File: src/rtl/imem_loader_pkg.sv
`default_nettype none
// ============================================================================
//  Module      : imem_loader_pkg
//  Description : Shared constants and FSM state encoding for the boot-time
//                instruction-memory loader.
//  Revision    : 1.0  initial release
// ============================================================================
package imem_loader_pkg;

    // Instruction memory geometry: 1024 words = 4 KB
    localparam int          c_IM_ADDR_W = 10;
    localparam int          c_IM_DEPTH  = 1 << c_IM_ADDR_W;

    // Frame start marker
    localparam logic [7:0]  c_SYNC_BYTE = 8'hA5;

    // Loader FSM states
    typedef enum logic [2:0] {
        ST_IDLE   = 3'd0,
        ST_LEN_HI = 3'd1,
        ST_LEN_LO = 3'd2,
        ST_DATA   = 3'd3,
        ST_CHK    = 3'd4,
        ST_DONE   = 3'd5,
        ST_ERR    = 3'd6
    } loader_state_t;

endpackage : imem_loader_pkg
`default_nettype wire

File: src/rtl/imem_loader_byte_packer.sv
`default_nettype none
// ============================================================================
//  Module      : imem_loader_byte_packer
//  Description : 4 x 8-bit -> 32-bit big-endian word assembler. The first
//                byte of a word lands in [31:24]. word_valid pulses for one
//                cycle after the fourth byte, with word_out holding the word.
//  Revision    : 1.0  initial release
// ============================================================================
module imem_loader_byte_packer (
    input  logic        clk,
    input  logic        rst,
    input  logic        clear,
    input  logic        byte_valid,
    input  logic [7:0]  byte_in,
    output logic [1:0]  byte_idx,
    output logic [31:0] word_out,
    output logic        word_valid
);

    logic [23:0] r_shift;
    logic [1:0]  r_idx;
    logic [31:0] r_word;
    logic        r_word_valid;

    // Shift bytes in MSB first; publish the completed word on the 4th byte
    always_ff @(posedge clk or posedge rst) begin
        if (rst) begin
            r_shift      <= '0;
            r_idx        <= '0;
            r_word       <= '0;
            r_word_valid <= 1'b0;
        end else if (clear) begin
            r_shift      <= '0;
            r_idx        <= '0;
            r_word_valid <= 1'b0;
        end else begin
            r_word_valid <= byte_valid && (r_idx == 2'd3);
            if (byte_valid) begin
                r_shift <= {r_shift[15:0], byte_in};
                r_idx   <= r_idx + 2'd1;
                if (r_idx == 2'd3) begin
                    r_word <= {r_shift, byte_in};
                end
            end
        end
    end

    assign byte_idx   = r_idx;
    assign word_out   = r_word;
    assign word_valid = r_word_valid;

endmodule : imem_loader_byte_packer
`default_nettype wire

File: src/rtl/imem_loader.sv
`default_nettype none
// ============================================================================
//  Module      : imem_loader
//  Description : Boot-time program loader. Parses a framed byte stream
//                (sync, 16-bit word count, big-endian words, XOR checksum),
//                writes words into instruction memory and holds the core in
//                reset until a good frame has been fully loaded.
//  Revision    : 1.0  initial release
// ============================================================================
module imem_loader
    import imem_loader_pkg::*;
#(
    parameter int         ADDR_W    = c_IM_ADDR_W,
    parameter logic [7:0] SYNC_BYTE = c_SYNC_BYTE
) (
    input  logic              clk,
    input  logic              rst,
    input  logic [7:0]        rx_data,
    input  logic              rx_valid,
    output logic              rx_ready,
    output logic [ADDR_W-1:0] im_waddr,
    output logic [31:0]       im_wdata,
    output logic              im_we,
    output logic              core_rst,
    output logic              load_done,
    output logic              load_err
);

    // Largest legal word count: fills the memory exactly
    localparam logic [31:0] c_MAX_LEN = 32'(1) << ADDR_W;

    loader_state_t     r_state;
    loader_state_t     w_state_nxt;
    logic [15:0]       r_len;
    logic [ADDR_W:0]   r_wcnt;
    logic [7:0]        r_chk;
    logic              r_rx_ready;
    logic [ADDR_W-1:0] r_im_waddr;
    logic              r_core_rst;
    logic              r_load_done;
    logic              r_load_err;

    logic              w_xfer;
    logic              w_sync_xfer;
    logic              w_data_xfer;
    logic              w_word_done;
    logic              w_last_word;
    logic [15:0]       w_len_full;
    logic [ADDR_W:0]   w_wcnt_inc;
    logic [1:0]        w_byte_idx;

    assign w_xfer      = rx_valid && r_rx_ready;
    assign w_sync_xfer = w_xfer && (r_state == ST_IDLE) && (rx_data == SYNC_BYTE);
    assign w_data_xfer = w_xfer && (r_state == ST_DATA);
    assign w_word_done = w_data_xfer && (w_byte_idx == 2'd3);
    assign w_len_full  = {r_len[15:8], rx_data};
    assign w_wcnt_inc  = r_wcnt + 1'b1;
    assign w_last_word = w_word_done && (32'(w_wcnt_inc) == 32'(r_len));

    // Next-state decode; the FSM only moves on an accepted byte
    always_comb begin
        w_state_nxt = r_state;
        if (w_xfer) begin
            unique case (r_state)
                ST_IDLE:   if (rx_data == SYNC_BYTE) w_state_nxt = ST_LEN_HI;
                ST_LEN_HI: w_state_nxt = ST_LEN_LO;
                ST_LEN_LO: begin
                    if (w_len_full == 16'd0)
                        w_state_nxt = ST_CHK;
                    else if (32'(w_len_full) > c_MAX_LEN)
                        w_state_nxt = ST_ERR;
                    else
                        w_state_nxt = ST_DATA;
                end
                ST_DATA:   if (w_last_word) w_state_nxt = ST_CHK;
                ST_CHK:    w_state_nxt = (rx_data == r_chk) ? ST_DONE : ST_ERR;
                default:   w_state_nxt = r_state;
            endcase
        end
    end

    // State, header/counter/checksum registers and registered status outputs
    always_ff @(posedge clk or posedge rst) begin
        if (rst) begin
            r_state     <= ST_IDLE;
            r_len       <= '0;
            r_wcnt      <= '0;
            r_chk       <= '0;
            r_rx_ready  <= 1'b0;
            r_im_waddr  <= '0;
            r_core_rst  <= 1'b1;
            r_load_done <= 1'b0;
            r_load_err  <= 1'b0;
        end else begin
            r_state     <= w_state_nxt;
            r_rx_ready  <= (w_state_nxt != ST_DONE) && (w_state_nxt != ST_ERR);
            r_load_done <= (w_state_nxt == ST_DONE);
            r_load_err  <= (w_state_nxt == ST_ERR);
            r_core_rst  <= (w_state_nxt != ST_DONE);
            if (w_sync_xfer) begin
                r_chk  <= '0;
                r_wcnt <= '0;
            end
            if (w_xfer && (r_state == ST_LEN_HI)) r_len[15:8] <= rx_data;
            if (w_xfer && (r_state == ST_LEN_LO)) r_len[7:0]  <= rx_data;
            if (w_data_xfer) r_chk <= r_chk ^ rx_data;
            // Address is published alongside the packer's write strobe
            if (w_word_done) begin
                r_im_waddr <= r_wcnt[ADDR_W-1:0];
                r_wcnt     <= w_wcnt_inc;
            end
        end
    end

    imem_loader_byte_packer u_byte_packer (
        .clk        (clk),
        .rst        (rst),
        .clear      (w_sync_xfer),
        .byte_valid (w_data_xfer),
        .byte_in    (rx_data),
        .byte_idx   (w_byte_idx),
        .word_out   (im_wdata),
        .word_valid (im_we)
    );

    assign rx_ready  = r_rx_ready;
    assign im_waddr  = r_im_waddr;
    assign core_rst  = r_core_rst;
    assign load_done = r_load_done;
    assign load_err  = r_load_err;

endmodule : imem_loader
`default_nettype wire

File: config.mk
export PLATFORM = ihp-sg13g2
export DESIGN_NAME = imem_loader
export DESIGN_NICKNAME = d
export VERILOG_FILES = /design/src/rtl/imem_loader_pkg.sv /design/src/rtl/imem_loader_byte_packer.sv /design/src/rtl/imem_loader.sv
export SDC_FILE = /design/constraint.sdc
export NUM_CORES = 1
export LEC_CHECK = 0
export BUFFER_PORTS_ARGS = -buffer_cell sg13g2_buf_2
export CAP_MARGIN = 20
export CELL_PAD_IN_SITES_DETAIL_PLACEMENT = 1
export CELL_PAD_IN_SITES_GLOBAL_PLACEMENT = 1
export CORE_ASPECT_RATIO = 1.75
export CORE_MARGIN = 20
export CORE_UTILIZATION = 52
export CTS_BUF_LIST = sg13g2_buf_4
export DETAILED_ROUTE_END_ITERATION = 12
export GPL_ROUTABILITY_DRIVEN = 0
export PLACE_DENSITY_LB_ADDON = 0.1
export SETUP_SLACK_MARGIN = 0.1
export SYNTH_ARGS = -nofsm -noshare
export SYNTH_HDL_FRONTEND = slang
export SYNTH_SLANG_ARGS = --single-unit
export TNS_END_PERCENT = 10
File: constraint.sdc
create_clock -name clk -period 3.7 [get_ports clk]
set_clock_uncertainty 0.05 [all_clocks]
set_input_delay 0.185 -clock clk [delete_from_list [all_inputs] [get_ports clk]]
set_output_delay 0.185 -clock clk [all_outputs]
set_load 0.02 [all_outputs]
File: ihp-sg13g2_excerpts/config.mk
# Some lines of ihp-sg13g2/config.mk
# The design's config.mk overrides what is set with ?=.
export DONT_USE_CELLS += \
sg13g2_lgcp_1 \
sg13g2_sighold \
sg13g2_slgcp_1 \
sg13g2_dfrbp_2
export MIN_ROUTING_LAYER    ?= Metal2
export MAX_ROUTING_LAYER    ?= Metal5
File: ihp-sg13g2_excerpts/tech.lef
# Some lines of ihp-sg13g2/lef/sg13g2_tech.lef
LAYER Metal1
  TYPE ROUTING ;
  DIRECTION HORIZONTAL ;
  PITCH 0.42 ;
  WIDTH 0.16 ;
END Metal1
LAYER Metal2
  TYPE ROUTING ;
  DIRECTION VERTICAL ;
  PITCH 0.48 ;
  WIDTH 0.20 ;
END Metal2
LAYER Metal3
  TYPE ROUTING ;
  DIRECTION HORIZONTAL ;
  PITCH 0.42 ;
  WIDTH 0.20 ;
END Metal3
LAYER Metal4
  TYPE ROUTING ;
  DIRECTION VERTICAL ;
  PITCH 0.48 ;
  WIDTH 0.20 ;
END Metal4
LAYER Metal5
  TYPE ROUTING ;
  DIRECTION HORIZONTAL ;
  PITCH 0.42 ;
  WIDTH 0.20 ;
END Metal5
# Some lines of ihp-sg13g2/lef/sg13g2_stdcell.lef
SITE CoreSite
  CLASS CORE ;
  SIZE 0.48 BY 3.78 ;
END CoreSite
File: ihp-sg13g2_excerpts/setRC.tcl
# Some lines of ihp-sg13g2/setRC.tcl
# kohm/um and pF/um, for estimates until the routed wires are extracted.
set_layer_rc -layer Metal2 -resistance 2.53519E-03 -capacitance 1.69121E-04
set_layer_rc -layer Metal3 -resistance 1.54329E-03 -capacitance 1.82832E-04
set_layer_rc -layer Metal4 -resistance 6.31424E-04 -capacitance 1.66454E-04
set_layer_rc -layer Metal5 -resistance 6.84051E-04 -capacitance 8.57431E-05
set_wire_rc -signal -resistance 2.07259E-03 -capacitance 1.73072E-04
set_wire_rc -clock -resistance 2.48603E-03 -capacitance 1.44812E-04
File: ihp-sg13g2_excerpts/cells.lib
/* An excerpt, not the whole library; the values are those that the flow read. Cells: for some kinds
   of gate, the type with the most instances after synthesis of run 1. Some cells of the worst setup
   path after layout of run 1 are included. Some of that path's arcs have their delay table, with
   only the index points near the path's slews and loads. The other tables are samples, cut to their
   first index points. Everything else is left out. */
/* ihp-sg13g2/lib/sg13g2_stdcell_typ_1p20V_25C.lib */
library (sg13g2_stdcell_typ_1p20V_25C) {
  delay_model : table_lookup;
  capacitive_load_unit (1,pf);
  leakage_power_unit : "1pW";
  time_unit : "1ns";
  voltage_unit : "1V";
  nom_temperature : 25;
  nom_voltage : 1.2;
  operating_conditions (sg13g2_stdcell_typ_1p20V_25C) {
    process : 1;
    temperature : 25;
    voltage : 1.2;
  }
  power_lut_template (POWER_7x7ds1) {
    variable_1 : input_transition_time;
    variable_2 : total_output_net_capacitance;
  }
  lu_table_template (TIMING_DELAY_7x7ds1) {
    variable_1 : input_net_transition;
    variable_2 : total_output_net_capacitance;
  }
  power_lut_template (passive_POWER_7x1ds1) {
    variable_1 : input_transition_time;
  }
  cell (sg13g2_buf_1) {
    area : 7.2576;
    pin (X) {
      direction : "output";
      function : "A";
      timing () {
        related_pin : "A";
        timing_sense : positive_unate;
        timing_type : combinational;
        cell_fall (TIMING_DELAY_7x7ds1) {
          index_1 ("0.0186, 0.0966, 0.174");
          index_2 ("0.001, 0.0234, 0.039, 0.0648, 0.108");
          values ( \
            "0.0526983, 0.107891, 0.142774, 0.200168, 0.296146", \
            "0.0854813, 0.142136, 0.177085, 0.234525, 0.330515", \
            "0.105421, 0.163464, 0.198522, 0.256115, 0.352066" \
          );
        }
      }
    }
    pin (A) {
      direction : "input";
      capacitance : 0.00226339;
      rise_capacitance : 0.00229273;
      fall_capacitance : 0.00223405;
    }
  }
  cell (sg13g2_dfrbpq_1) {
    area : 48.9888;
    cell_leakage_power : 510.516;
    pin (Q) {
      direction : "output";
      function : "IQ";
      timing () {
        related_pin : "CLK";
        timing_sense : non_unate;
        timing_type : rising_edge;
        cell_rise (TIMING_DELAY_7x7ds1) {
          index_1 ("0.0186, 0.0966");
          index_2 ("0.001, 0.0234");
          values ( \
            "0.156312, 0.221556", \
            "0.193883, 0.259702" \
          );
        }
      }
    }
    pin (CLK) {
      direction : "input";
      capacitance : 0.00276968;
      rise_capacitance : 0.00296935;
      fall_capacitance : 0.00253673;
      internal_power () {
        rise_power (passive_POWER_7x1ds1) {
          index_1 ("0.0186, 0.0966, 0.174");
          values ( \
            "0.0110468, 0.0106605, 0.0106869" \
          );
        }
      }
    }
    pin (D) {
      direction : "input";
      capacitance : 0.00141962;
      rise_capacitance : 0.00140953;
      fall_capacitance : 0.00142972;
    }
    pin (RESET_B) {
      direction : "input";
      capacitance : 0.00508666;
      rise_capacitance : 0.00509659;
      fall_capacitance : 0.00507838;
    }
    ff (IQ,IQN) {
      clear : "RESET_B'";
      clocked_on : "CLK";
      next_state : "D";
    }
  }
  cell (sg13g2_mux2_1) {
    area : 18.144;
    cell_leakage_power : 246.339;
    pin (X) {
      direction : "output";
      function : "(!S*A0)+(S*A1)";
    }
    pin (A0) {
      direction : "input";
      capacitance : 0.00278055;
      rise_capacitance : 0.00282301;
      fall_capacitance : 0.00273808;
    }
    pin (A1) {
      direction : "input";
      capacitance : 0.00288461;
      rise_capacitance : 0.0029269;
      fall_capacitance : 0.00284232;
    }
    pin (S) {
      direction : "input";
      capacitance : 0.00505031;
      rise_capacitance : 0.00509659;
      fall_capacitance : 0.00500403;
    }
  }
  cell (sg13g2_nand2_1) {
    area : 7.2576;
    cell_leakage_power : 81.2456;
    pin (Y) {
      direction : "output";
      function : "!(A*B)";
    }
    pin (A) {
      direction : "input";
      capacitance : 0.00288593;
      rise_capacitance : 0.00292764;
      fall_capacitance : 0.00284422;
    }
    pin (B) {
      direction : "input";
      capacitance : 0.00297812;
      rise_capacitance : 0.00309603;
      fall_capacitance : 0.0028602;
    }
  }
  cell (sg13g2_nand3_1) {
    area : 9.072;
    pin (Y) {
      direction : "output";
      function : "!(A*B*C)";
      timing () {
        related_pin : "C";
        timing_sense : negative_unate;
        timing_type : combinational;
        cell_fall (TIMING_DELAY_7x7ds1) {
          index_1 ("0.0186, 0.0966, 0.174");
          index_2 ("0.001, 0.0234");
          values ( \
            "0.0571511, 0.192513", \
            "0.0828929, 0.223763", \
            "0.099889, 0.250183" \
          );
        }
      }
    }
    pin (A) {
      direction : "input";
      capacitance : 0.00287977;
      rise_capacitance : 0.00291574;
      fall_capacitance : 0.0028438;
    }
    pin (B) {
      direction : "input";
      capacitance : 0.00300949;
      rise_capacitance : 0.00311491;
      fall_capacitance : 0.00290407;
    }
    pin (C) {
      direction : "input";
      capacitance : 0.00297917;
      rise_capacitance : 0.00310025;
      fall_capacitance : 0.00285809;
    }
  }
  cell (sg13g2_nor2_1) {
    area : 7.2576;
    pin (Y) {
      direction : "output";
      function : "!(A+B)";
      timing () {
        related_pin : "B";
        timing_sense : negative_unate;
        timing_type : combinational;
        cell_rise (TIMING_DELAY_7x7ds1) {
          index_1 ("0.0966, 0.174");
          index_2 ("0.001, 0.0234");
          values ( \
            "0.0583183, 0.203188", \
            "0.0706742, 0.236449" \
          );
        }
      }
    }
    pin (A) {
      direction : "input";
      capacitance : 0.00304068;
      rise_capacitance : 0.00301218;
      fall_capacitance : 0.00306918;
    }
    pin (B) {
      direction : "input";
      capacitance : 0.00291906;
      rise_capacitance : 0.00299277;
      fall_capacitance : 0.00284534;
    }
  }
  cell (sg13g2_o21ai_1) {
    area : 9.072;
    cell_leakage_power : 126.64;
    pin (Y) {
      direction : "output";
      function : "!((A1+A2)*B1)";
      timing () {
        related_pin : "A2";
        timing_sense : negative_unate;
        timing_type : combinational;
        cell_rise (TIMING_DELAY_7x7ds1) {
          index_1 ("0.0186, 0.0966");
          index_2 ("0.001, 0.0234, 0.039");
          values ( \
            "0.0584838, 0.216364, 0.323736", \
            "0.0878974, 0.251992, 0.359716" \
          );
        }
      }
      internal_power () {
        related_pin : "B1";
        rise_power (POWER_7x7ds1) {
          index_1 ("0.0186, 0.0966");
          index_2 ("0.001, 0.0234");
          values ( \
            "0.00172614, 0.00224959", \
            "0.00156982, 0.00200902" \
          );
        }
      }
    }
    pin (A1) {
      direction : "input";
      capacitance : 0.00337155;
      rise_capacitance : 0.00346418;
      fall_capacitance : 0.00327892;
    }
    pin (A2) {
      direction : "input";
      capacitance : 0.0033406;
      rise_capacitance : 0.00352754;
      fall_capacitance : 0.00315366;
    }
    pin (B1) {
      direction : "input";
      capacitance : 0.00320963;
      rise_capacitance : 0.00329962;
      fall_capacitance : 0.00311964;
    }
  }
}
# After elaboration in Yosys (flattened, before gate mapping)
# Index checks and enable logic that the tools add are counted.
dict set report classes {
  addsub 2
  order_cmp 1
  n_eq_ne 12
  n_mux 16
  bitwise_logic 2
  reduce_logical 14
}
# operator n
set op_table {}
lappend op_table {{$mux W24} 2}
lappend op_table {{$mux W11} 2}
lappend op_table {{$eq A11 B16 Y1} 1}
lappend op_table {{$gt A16 B11 Y1 const B} 1}
lappend op_table {{$logic_not A16 Y1} 1}
lappend op_table {{$mux W8} 2}
lappend op_table {{$mux W3} 5}
lappend op_table {{$pmux W3 S5} 1}
lappend op_table {{$add A11 B1 Y11 const B} 1}
lappend op_table {{$eq A3 B3 Y1 const B} 3}
lappend op_table {{$logic_and A1 B1 Y1} 9}
lappend op_table {{$eq A8 B8 Y1} 1}
lappend op_table {{$eq A8 B8 Y1 const B} 1}
lappend op_table {{$xor A8 B8 Y8} 1}
lappend op_table {{$eq A3 B2 Y1 const B} 2}
lappend op_table {{$mux W2} 3}
lappend op_table {{$ne A3 B3 Y1 const B} 2}
lappend op_table {{$reduce_bool A2 Y1} 2}
lappend op_table {{$eq A3 B1 Y1 const B} 1}
lappend op_table {{$logic_not A3 Y1} 1}
lappend op_table {{$reduce_and A3 Y1} 1}
lappend op_table {{$add A2 B1 Y2 const B} 1}
lappend op_table {{$eq A2 B2 Y1 const B} 1}
lappend op_table {{$mux W1} 1}
lappend op_table {{$not A1 Y1} 1}
dict set report word_totals {
  reg_bits 111
  inputBits 11
  output_inout_bits 47
  wordCells 61
}

# Logic depth before layout (Yosys ltp)
# Gate-level depths: netlist of run 1.
dict set report logic_depth {
  word_depth 9
  depth_mapped 9
  depth_no_buf 7
}

# By module
# Synthesis of run 1 repeated with hierarchy kept, for this count alone.
dict set report unflattened {
  cells_unflattened 466
  area_unflattened_um2 9364.1
}
# mod instances cells_per_inst area_each_um2 seq_area_each_um2
set modules_own_cells {}
lappend modules_own_cells {imem_loader 1 283 5047.6 2547.4}
lappend modules_own_cells {imem_loader_byte_packer 1 183 4316.5 2890.3}

# Worst setup path before layout of run 1
# Ideal clock, no wire load.
dict set report synth_path {
  path_kind {input-to-reg}
  startpoint {input port rx_data[1]}
  endpoint {register r_rx_ready (netlist: rx_ready)}
  setup_ps 117
  arrival_time_ps 1341
  required_time_ps 3533
  setup_slack_ps 2192
  stages 7
  n_path_buf 1
  path_cell_list {buf_4 or4_1 nor4_2 mux2_1 a221oi_1 xnor2_1 a21o_1}
}
dict set report synth_between {
  elab_chain_cells 7
  elab_cells_between_ends 13
  cone_classes {1 x order compare; 4 x eq/ne; 6 x mux; 2 x reduce/logical}
}
# element line_no
set synth_rtl {}
lappend synth_rtl {{start, declared} imem_loader.sv:18} ;# input logic [7:0] rx_data,
lappend synth_rtl {{$gt A16 B11 Y1} imem_loader.sv:70} ;# else if (32'(w_len_full) > c_MAX_LEN)
lappend synth_rtl {{$mux W3} imem_loader.sv:70}
lappend synth_rtl {{$mux W3} imem_loader.sv:68} ;# if (w_len_full == 16'd0)
lappend synth_rtl {{$pmux W3 S5 *} imem_loader.sv:64} ;# unique case (r_state)
lappend synth_rtl {{$mux W3 *} imem_loader.sv:63} ;# if (w_xfer) begin
lappend synth_rtl {{$ne A3 B3 Y1} imem_loader.sv:96} ;# r_rx_ready <= (w_state_nxt != ST_DONE) && (w_state_nxt != ST_ERR);
lappend synth_rtl {{$logic_and A1 B1 Y1 *} imem_loader.sv:96}
lappend synth_rtl {{end signal, assigned} imem_loader.sv:96}
lappend synth_rtl {{end, declared} imem_loader.sv:37} ;# logic r_rx_ready;
# Every way passes the cells marked *; elsewhere a longest branch is shown, timed or not.
# A chain may end at the register's enable or synchronous reset.

# Worst setup path in the final report of run 1
dict set report layout_path {
  startpoint {register r_rx_ready (netlist: rx_ready)}
  endpoint {register u_byte_packer.r_word[13] (netlist: u_byte_packer.word_out[13])}
}
dict set report layout_between {
  elab_chain_cells 5
  elab_cells_between_ends 6
  cone_classes {1 x bitwise; 5 x reduce/logical}
}
# element line_no
set layout_rtl {}
lappend layout_rtl {{$logic_and A1 B1 Y1 *} imem_loader.sv:52} ;# assign w_xfer = rx_valid && r_rx_ready;
lappend layout_rtl {{$logic_and A1 B1 Y1 (2 in series)} imem_loader.sv:53} ;# assign w_sync_xfer = w_xfer && (r_state == ST_IDLE) && (rx_data == SYNC_BYTE);
lappend layout_rtl {{$not A1 Y1 (no source line)} -}
lappend layout_rtl {{$reduce_and A3 Y1 (no source line) *} -}
lappend layout_rtl {{end signal, assigned} imem_loader_byte_packer.sv:42} ;# r_word <= {r_shift, byte_in};
lappend layout_rtl {{end, declared} imem_loader_byte_packer.sv:22} ;# logic [31:0] r_word;
# Marks and branches as above.

# Use of the excerpt's cells after synthesis of run 1
# lib_cell n total_area_um2
set synth_cell_usage {}
lappend synth_cell_usage {dfrbpq_1 111 5437.8}
lappend synth_cell_usage {o21ai_1 90 816.5}
lappend synth_cell_usage {nand2_1 52 377.4}
lappend synth_cell_usage {mux2_1 36 653.2}
lappend synth_cell_usage {nand3_1 26 235.9}
lappend synth_cell_usage {buf_1 25 181.4}
lappend synth_cell_usage {nor2_1 25 181.4}
lappend synth_cell_usage {{types not in the excerpt (29)} 141 1563.9}
lappend synth_cell_usage {total 506 9447.5}

# Cell delays on the worst setup path of the routed design of run 1
# With extracted wires. A load is pins plus wire; the timer also models wire resistance, so a delay can differ from the table's value at that load.
dict set report layout_launch {
  path_kind {reg-to-reg}
  launch_clock_arrival_ns 0.2952
}
# lib_cell arc edges input_wire_delay_ns in_slew_ns load_pF cell_delay_ns
set layout_arcs {}
lappend layout_arcs {dfrbpq_1 {CLK -> Q} {rise -> rise} 0.0000 0.0566 0.0181 0.2246}
lappend layout_arcs {nand3_1 {C -> Y} {rise -> fall} 0.0002 0.0813 0.0180 0.1842}
lappend layout_arcs {nor2_1 {B -> Y} {fall -> rise} 0.0002 0.1703 0.0160 0.1807}
lappend layout_arcs {nand3_1 {C -> Y} {rise -> fall} 0.0001 0.1665 0.0170 0.2046}
lappend layout_arcs {buf_1 {A -> X} {fall -> fall} 0.0001 0.1662 0.0347 0.1864}
lappend layout_arcs {buf_1 {A -> X} {fall -> fall} 0.0005 0.1139 0.0216 0.1422}
lappend layout_arcs {buf_1 {A -> X} {fall -> fall} 0.0003 0.0762 0.0366 0.1624}
lappend layout_arcs {buf_1 {A -> X} {fall -> fall} 0.0006 0.1188 0.0394 0.1837}
lappend layout_arcs {buf_1 {A -> X} {fall -> fall} 0.0007 0.1274 0.0294 0.1638}
lappend layout_arcs {buf_1 {A -> X} {fall -> fall} 0.0003 0.0975 0.0229 0.1410}
lappend layout_arcs {o21ai_1 {A2 -> Y} {fall -> rise} 0.0002 0.0786 0.0037 0.1009}
dict set report layout_capture {
  arrival_time_ns 2.1728
  required_time_ns 3.8143
  setup_slack_ns 1.6415
}

==> results.json, run 1 <==
{
  "cts_buffer_depth": 2,
  "violations": "max-fanout violations",
  "fin_setup_tns_ns": 0,
  "drt_wl_total_um": 17400,
  "placed_cells": 570,
  "crit_type": "register to register",
  "wl_per_cell_um": 29.6,
  "placed_cell_area_um2": 9880,
  "finalInstanceArea_um2": 10100,
  "avgSynthCellArea_um2": 18.7,
  "cp_data_required_time_ns": 3.81,
  "drtPass1Iterations": 4,
  "cts_made_buffers": 17,
  "p_total_mw": 2.26,
  "p_clk_frac": 0.180,
  "rows": 46,
  "n_antenna_cell": 0,
  "syn_nets": 517,
  "start_kind": "register",
  "netlist_area_um2": 9450,
  "syn_inst": 506,
  "p_comb_frac": 0.062,
  "regToRegSetupSlack_ns": 1.64,
  "yosysTopAreaCellShare": 0.576,
  "ys_ff_latch": 111,
  "final_util": 0.575,
  "cts_sinks": 111,
  "mostFrequentLayoutCells": "dfrbpq_1 (111), o21ai_1 (90), buf_2 (57)",
  "hold_start": "rx_data[6]",
  "mostFrequentLayoutCell": "dfrbpq_1",
  "clk_pin_slew_ns": 0.06,
  "antenna_found_initial": 0,
  "grtUsageTotal": 0.0788,
  "first_global_vias": 3961,
  "slew_headroom": 0.859,
  "worst_hold_path_type": "primary input to register",
  "fmax_mhz": 486,
  "internal-power_mw": 1.91,
  "cts-root-buf": "buf_4",
  "ys_seq_area_frac": 0.576,
  "die_w_um": 142,
  "rsz0062_at_grt": "false",
  "fin_crit_ns": 2.06,
  "reg2reg_depth": 10,
  "drive_gt1_frac": 0.139,
  "maxSlewViolCount": 0,
  "hold_violations": 0,
  "p_leak_nw": 461,
  "ys_warn_count": 1,
  "nWellTaps": 0,
  "ctsHoldBuffers": 0,
  "fp.dieArea_um2": 31000,
  "r2r-end": "u_byte_packer.word_out[13]",
  "crit_path_end_kind": "register",
  "yosys-top-cells-area": "dfrbpq_1 (58%), o21ai_1 (8.6%), mux2_1 (6.9%)",
  "coreArea_um2": 17600,
  "drc": 0,
  "cts_setup_buffers": 0,
  "io_pins": 58,
  "hpwl_um": 13700,
  "start_util": 0.536,
  "ir_drop_uv": 1880,
  "swShare": 0.154,
  "die_h_um": 218,
  "fin_ws_ns": 1.64,
  "clock_latency_ns": 0.30,
  "layout.nets": 600,
  "drtIter0Drc": 179,
  "synth.distinct_cells": 36,
  "cts_htree_levels": 4,
  "vias": 3831,
  "min_to": "u_byte_packer.word_out[6]",
  "cts_resized": 0,
  "status": "finished, violations left",
  "hold_slack_ns": 0.102,
  "max_cap_viol_count": 0,
  "gr-total-overflow": 0,
  "holdPathStages": 2,
  "cts_tree": "done",
  "grt_max_degree": 17,
  "p_seq_frac": 0.758,
  "tightestPinTransition_ns": 0.353,
  "setup_violations": 0,
  "port_buffers": 57,
  "synth_top_cell_by_area": "dfrbpq_1",
  "finalNonFillerCells": 588,
  "cp_max_fo": 8,
  "avgViaCountPerCell": 6.52,
  "switchingPower_mw": 0.346,
  "powerDensity_nw_per_um2": 223,
  "grt_pass1_wl_um": 27100,
  "fin_crit_sh": 0.556,
  "ant_nets": 0,
  "drv_fanout": 1,
  "synthFlopType": "dfrbpq_1",
  "arrival_ns": 2.17,
  "preCtsSetupSlack_ns": 1.63,
  "rr_startpoint": "rx_ready",
  "area_growth_pct": 7.26
}
[cells in the mapped netlist (4+ instances only)]
cell type,instances
dfrbpq_1,111
nand3b_1,4
nand4_1,7
nor2_1,25
nand2_1,52
inv_1,28
buf_1,25
mux2_1,36
a21o_1,4
nand3_1,26
a21oi_1,10
or4_1,4
nand2b_1,11
nor4_1,5
buf_2,11
o21ai_1,90
and3_1,4
xnor2_1,16
xor2_1,4
[layout make-up]
type / instances / area (µm²)
Sequential cell: 111 / 5440
Timing Repair Buffer: 106 / 873
Inverter: 29 / 160
Multi-Input combinational cell: 324 / 3410
Clock inverter: 1 / 5.44
Fill cell: 1142 / 7480
Clock buffer: 17 / 247
[flip-flops by register name (all words and copies together) (netlist names)]
name and flops:
load_err 1, u_byte_packer.word_out 32, u_byte_packer.r_shift 24, r_wcnt 11, load_done 1, r_chk 8, r_len 16, u_byte_packer.byte_idx 2
im_waddr 10, r_state 3, u_byte_packer.word_valid 1, rx_ready 1, core_rst 1
[per-layer routing]
layer	GRT usage	routed length [µm]	up-vias
Metal1	-	-	1970
Metal2	0.220	10100	1789
Metal3	0.107	6780	70
Metal4	0.00133	521	2
Metal5	0	19	-
[logic make-up (layout without fill, tap and decap cells)]
group,count (synthesis),in the layout,share of synthesized area
buf+inv,71,153,0.0634
simple gates,159,159,0.153
flops,111,111,0.576
mux,36,36,0.0691
xor+xnor,20,20,0.0307
compound gates,109,109,0.108
[worst max-delay path by stage]
| stage | start | endpoint | slack, ns | depth (start not counted) |
|---|---|---|---|---|
| after global placement | rx_valid | u_byte_packer.word_out[16] | 1.74 | 12 |
| after detailed placement | rx_valid | u_byte_packer.word_out[11] | 1.63 | 11 |
| after floorplan | rst | core_rst | 1.35 | 1 |
| after global routing | rx_ready | u_byte_packer.word_out[11] | 1.41 | 10 |
| after CTS | rx_ready | u_byte_packer.word_out[13] | 1.65 | 10 |
| final | rx_ready | u_byte_packer.word_out[13] | 1.64 | 10 |
[power by group through the flow]
stage,sequential [mW],clock [mW],combinational (mW)
after floorplan,1.73,0,0.103
after global placement,1.73,0,0.134
after detailed placement,1.73,0,0.141
after CTS,1.71,0.420,0.141
after global routing,1.71,0.457,0.154
final,1.71,0.405,0.140
[critical path, cell delays in order (launching register included)]
cell	delay, ns
dfrbpq_1	0.22
nand3_1	0.18
nor2_1	0.18
nand3_1	0.20
buf_1	0.19
buf_1	0.14
buf_1	0.16
buf_1	0.18
buf_1	0.16
buf_1	0.14
o21ai_1	0.10
Power figures use the tool's default switching activity.
==> run 2, diff against run 1 <==
- ABC_AREA: default -> 1
- CORE_UTILIZATION: 52 -> 47
- clock period: 3.7 -> 2.15 ns (I/O delays scaled with it)
==> run 2 against run 1 <==
Via count is 0.10% lower. Critical path depth is 6 higher. Flip-flop and latch count stayed put. Fmax is 8.4% higher. The flow still finishes with violations (max-fanout violations). Cell count is 11% higher. Sequential share of layout area is 0.45 points higher. Combinational power is 25% lower. Count of clock-buffer cells in the layout stayed put. Non-clock buffer count is 14 higher. Register-to-register slack worse by 1.4 ns.
==> results.json, run 2 <==
{
  "wl_per_cell_um": 25.4,
  "slew_headroom": 0.859,
  "cts_tree": "done",
  "ir_drop_uv": 3610,
  "io_pins": 58,
  "avgSynthCellArea_um2": 16.7,
  "multiInputGateArea_um2": 2920,
  "avgViaCountPerCell": 5.88,
  "synth.distinct_cells": 29,
  "synthSimpleGateAreaFrac": 0.189,
  "fmax_mhz": 526,
  "n_antenna_cell": 0,
  "grt_max_degree": 17,
  "ys_ff_latch": 111,
  "netlist_area_um2": 8940,
  "powerDensity_nw_per_um2": 349,
  "start_kind": "register",
  "rows": 47,
  "die_w_um": 144,
  "yosysMostFrequentCell": "nand2_1",
  "cp_max_fo": 6,
  "wl_metal4_um": 238,
  "fin_ws_ns": 0.251,
  "crit_chain": "inv_1 > nand3_1 > nor2_2 > nand2b_2 > nor3_2 > nand3_1 > nor2_2 > nand3_1 > nor2_2 > nand3_1 > nand2_2 > nand2_2 > nand2_2 > nand3_1 > nand2_1 > nand2_2",
  "ant_nets": 0,
  "drc": 0,
  "finalNonFillerCells": 651,
  "area_growth_pct": 12.6,
  "gr-total-overflow": 0,
  "vias": 3827,
  "cp_data_required_time_ns": 2.29,
  "mostFrequentLayoutCells": "nand2_1 (132), dfrbpq_1 (108), o21ai_1 (101)",
  "mostFrequentLayoutCell": "nand2_1",
  "p_total_mw": 3.51,
  "metal2Wirelength_um": 9490,
  "crit_path_end_kind": "register",
  "placed_cell_area_um2": 9610,
  "synthFlopType": "dfrbpq_1",
  "coreArea_um2": 18400,
  "clk_pin_slew_ns": 0.05,
  "port_buffers": 57,
  "drtPass1Iterations": 6,
  "nWellTaps": 0,
  "rr_startpoint": "r_state[2]",
  "crit_type": "register to register",
  "p_leak_nw": 507,
  "cts_sinks": 111,
  "fillers": 1254,
  "rsz0062_at_grt": "false",
  "ys_warn_count": 1,
  "clock_latency_ns": 0.30,
  "final_util": 0.546,
  "synthMuxAreaShare": 0.00203,
  "cpLargestDelayFamily": "simple AND/OR/NAND/NOR gates",
  "path_common_cell": "nand3_1",
  "crit_buf_inv": 1,
  "start_util": 0.485,
  "grtUsageTotal": 0.0727,
  "critPathMaxStageDelay_ns": 0.21,
  "cts-root-buf": "buf_4",
  "dr_wl_metal3_um": 6790,
  "tightestPinTransition_ns": 0.353,
  "grt_pass1_wl_um": 26300,
  "max_cap_viol_count": 0,
  "hold_slack_ns": 0.0802,
  "syn_nets": 546,
  "worst_hold_path_type": "primary input to register",
  "ys_seq_area_frac": 0.609,
  "yosys-top-cells-area": "dfrbpq_1 (61%), nand2_1 (11%), o21ai_1 (10%)",
  "fin_crit_sh": 0.883,
  "yosysTopAreaCellShare": 0.609,
  "cts_buffer_depth": 2,
  "synth_compound_area_frac": 0.111,
  "seq_area_um2": 5440,
  "drv_fanout": 1,
  "finalInstanceArea_um2": 10100,
  "status": "finished, violations left",
  "antenna_found_initial": 0,
  "hold_violations": 0,
  "hpwl_um": 13000,
  "largest_register_ffs": 32,
  "fin_setup_tns_ns": 0,
  "drtIter0Drc": 156,
  "cts_made_buffers": 17,
  "synth_top_cell_by_area": "dfrbpq_1",
  "synth_comb_area_leader": "simple AND/OR/NAND/NOR gates",
  "maxSlewViolCount": 0,
  "first_global_vias": 4012,
  "syn_inst": 535,
  "preCtsSetupSlack_ns": 0.155,
  "placed_cells": 618,
  "setup_violations": 0,
  "synth_commonest_cells": "nand2_1 (133), dfrbpq_1 (111), o21ai_1 (101), inv_1 (71)",
  "startpoint": "r_state[2]",
  "fin_crit_ns": 1.90,
  "fp.dieArea_um2": 32100,
  "slowest_stage": "dfrbpq_2",
  "drive_gt1_frac": 0.158,
  "hold_start": "rx_valid",
  "layout.nets": 663,
  "synthXorXnorAreaFrac": 0.0227,
  "drt_wl_total_um": 16500,
  "arrival_ns": 2.04,
  "die_h_um": 222,
  "cts_htree_levels": 4,
  "violations": "max-fanout violations"
}
-- run 2: changes by cell type in the layout (fill, tap and decap cells not counted), moves of 7 or more --
cell and change:
nand2_1 +80, inv_1 +42, mux2_1 -35, nor2_1 -15, nand2_2 +14, xnor2_1 -14, o21ai_1 +11, nand2b_1 -9
dlygate4sd3_1 +8, xor2_1 +8, a21oi_1 -7
-- run 2: layout make-up --
class	count	area share
Sequential cell	111	0.541
Multi-Input combinational cell	330	0.290
Timing Repair Buffer	120	0.104
Inverter	72	0.0393
Clock buffer	17	0.0245
Clock inverter	1	0.000541
-- run 2: path summary, 6_finish.rpt --
path	slack (ns)	end	depth (start not counted)
worst min-delay path	0.08	r_state[1]	4
worst max-delay path	0.25	rx_ready	16
worst min register to register	0.24	u_byte_packer.word_out[22]	2
max in group asynchronous	1.37	u_byte_packer.word_out[7]	5
worst max register to register	0.25	rx_ready	16
min in group asynchronous	0.16	r_chk[3]	3
-- run 2: worst reg2reg max path: stages, from the launching register on --
cell and delay (ns):
dfrbpq_2 0.21, inv_1 0.06, nand3_1 0.16, nor2_2 0.18, nand2b_2 0.10, nor3_2 0.10
nand3_1 0.10, nor2_2 0.08, nand3_1 0.13, nor2_2 0.08, nand3_1 0.13, nand2_2 0.07
nand2_2 0.06, nand2_2 0.04, nand3_1 0.13, nand2_1 0.07, nand2_2 0.05
-- run 2: cell families after synthesis --
group / after synthesis
flops: 111
mux: 1
buf+inv: 94
compound gates: 108
xor+xnor: 14
simple gates: 207
-- run 2: per-layer routing --
metal,track usage,vias to the layer above,share of wire
Metal3,0.104,43,0.41
Metal1,-,2030,-
Metal5,0,-,0
Metal2,0.200,1754,0.57
Metal4,0.000885,0,0.014
-- run 2: timing repair --
item / 4_1_cts / 5_1_grt
hold endpoints to repair: 8 / 0
gates resized for setup: 0 / 6
setup buffers: 0 / 7
hold buffers: 8 / 0
setup endpoints to repair: 0 / 5
-- run 2: power by group --
part	internal [mW]	switching [mW]
Sequential	2.69	0.00610
Clock	0.291	0.418
Combinational	0.0339	0.0715
==> run 3, diff against run 2 <==
- ABC_AREA: 1 -> default
- CORE_ASPECT_RATIO: 1.75 -> default
- CORE_UTILIZATION: 47 -> 49
==> run 3 against run 2 <==
The run still ends with max-fanout violations unresolved. Combinational power increased by 140%. Register-to-register slack improved by 0.09 ns. Sequential power increased by 8.9%. Via count increased by 0.71%. Non-clock buffer count decreased by 5. Clock power increased by 2%. Sequential share of layout area decreased by 1.2 points. Hold slack improved by 0.045 ns. Critical endpoint is now r_wcnt[7]. Largest cell class unchanged.
==> results.json, run 3 (synthesis gave the netlist of run 1 again) <==
{
  "hpwl_um": 13400,
  "avgViaCountPerCell": 6.46,
  "gr-total-overflow": 0,
  "p_leak_nw": 530,
  "cts_buffer_depth": 2,
  "fin_setup_tns_ns": 0,
  "arrival_ns": 1.93,
  "drive_gt1_frac": 0.149,
  "max_cap_viol_count": 0,
  "critPathCapture": "r_wcnt[7]",
  "cts_htree_levels": 4,
  "ir_drop_uv": 7430,
  "mostFrequentLayoutCells": "dfrbpq_1 (111), o21ai_1 (90), buf_2 (62)",
  "start_kind": "register",
  "coreArea_um2": 18800,
  "rr_startpoint": "rx_ready",
  "reg2reg_depth": 8,
  "cp_data_required_time_ns": 2.27,
  "cts_made_buffers": 17,
  "swShare": 0.159,
  "wl_per_cell_um": 29.4,
  "slowest_stage": "nand3_1",
  "io_pins": 58,
  "holdPathStages": 4,
  "area_growth_pct": 8.68,
  "largest_register_ffs": 32,
  "crit_type": "register to register",
  "drt_wl_total_um": 17600,
  "cts_sinks": 111,
  "port_buffers": 57,
  "regToRegSetupSlack_ns": 0.34,
  "fin_crit_ns": 1.81,
  "p_clk_frac": 0.184,
  "internal-power_mw": 3.29,
  "n_antenna_cell": 0,
  "grt_pass1_wl_um": 27800,
  "clk_pin_slew_ns": 0.05,
  "fin_crit_sh": 0.842,
  "fin_ws_ns": 0.341,
  "startpoint": "rx_ready",
  "die_w_um": 179,
  "placed_cells": 573,
  "rows": 36,
  "slew_headroom": 0.802,
  "p_comb_frac": 0.064,
  "powerDensity_nw_per_um2": 381,
  "dr_wl_metal3_um": 8120,
  "fmax_mhz": 553,
  "grtUsageTotal": 0.0767,
  "crit_buf_inv": 2,
  "p_total_mw": 3.91,
  "start_util": 0.502,
  "switchingPower_mw": 0.620,
  "wl_metal4_um": 149,
  "drv_fanout": 1,
  "cp_max_fo": 8,
  "first_global_vias": 4141,
  "worst_hold_path_type": "primary input to register",
  "status": "finished, violations left",
  "vias": 3854,
  "p_seq_frac": 0.752,
  "drtPass1Iterations": 4,
  "grt_max_degree": 17,
  "critPathMaxStageDelay_ns": 0.24,
  "hold_violations": 0,
  "violations": "max-fanout violations",
  "preCtsSetupSlack_ns": 0.324,
  "tightestPinTransition_ns": 0.496,
  "metal2Wirelength_um": 9270,
  "setup_violations": 0,
  "hold_start": "rx_data[2]",
  "cts_tree": "done",
  "crit_chain": "nand3_1 > nor2_2 > nand3_1 > inv_2 > nor2_1 > buf_1 > o21ai_1 > o21ai_1",
  "fp.dieArea_um2": 32000,
  "fillers": 1209,
  "drc": 0,
  "antenna_found_initial": 0,
  "nWellTaps": 0,
  "cts-root-buf": "buf_4",
  "maxSlewViolCount": 0,
  "ant_nets": 0,
  "r2r-end": "r_wcnt[7]",
  "layout.nets": 609,
  "die_h_um": 179,
  "finalNonFillerCells": 597,
  "path_depth": 8,
  "cpLargestDelayFamily": "simple AND/OR/NAND/NOR gates",
  "rsz0062_at_grt": "false",
  "mostFrequentLayoutCell": "dfrbpq_1",
  "clock_latency_ns": 0.30,
  "final_util": 0.546,
  "drtIter0Drc": 193,
  "crit_path_end_kind": "register"
}
## run 3: through the flow
stage,area [µm²],hold slack [ns]
4_1_cts,10200,0.00395
3_5_place_dp,9910,0.227
3_3_place_gp,9910,0.222
2_1_floorplan,9450,0.216
5_1_grt,10300,0.116
6_report,10300,0.125
## run 3: worst min-delay path by stage
stage	end
CTS	r_len[3]
floorplan	u_byte_packer.r_shift[16]
detailed placement	u_byte_packer.word_out[20]
finish	r_len[10]
global placement	u_byte_packer.word_out[21]
global route	r_len[10]
## run 3: metal layers
| layer | share of wire | vias up | track usage |
|---|---|---|---|
| Metal1 | - | 1992 | - |
| Metal3 | 0.46 | 20 | 0.124 |
| Metal2 | 0.53 | 1840 | 0.190 |
| Metal5 | 0.00046 | - | 0 |
| Metal4 | 0.0085 | 2 | 0 |
## run 3: power groups by stage
stage	clock network, mW	logic, mW	registers [mW]
global route	0.818	0.276	2.95
CTS	0.744	0.245	2.94
floorplan	0	0.177	2.97
finish	0.722	0.250	2.94
detailed placement	0	0.242	2.98
global placement	0	0.234	2.98
## run 3: repair_timing
action                                  in CTS  in global routing
resized for setup                            0                  1
endpoints found under the hold margin        1                  8
hold buffers                                 1                  5
setup buffers                                0                  0
endpoints found under the setup margin       0                  1
## run 3: layout make-up
cell class                      instances  area (µm²)  share of cell area
Clock inverter                          1        5.44            0.000530
Inverter                               29         161              0.0157
Multi-Input combinational cell        324        3410               0.333
Sequential cell                       111        5440               0.530
Timing Repair Buffer                  115        1000              0.0975
Clock buffer                           17         247              0.0240
## run 3: worst register-to-register path, stage by stage (launching register included)
cell,delay [ns]
dfrbpq_1,0.22
nand3_1,0.23
nor2_2,0.21
nand3_1,0.25
inv_2,0.19
nor2_1,0.14
buf_1,0.17
o21ai_1,0.15
o21ai_1,0.08
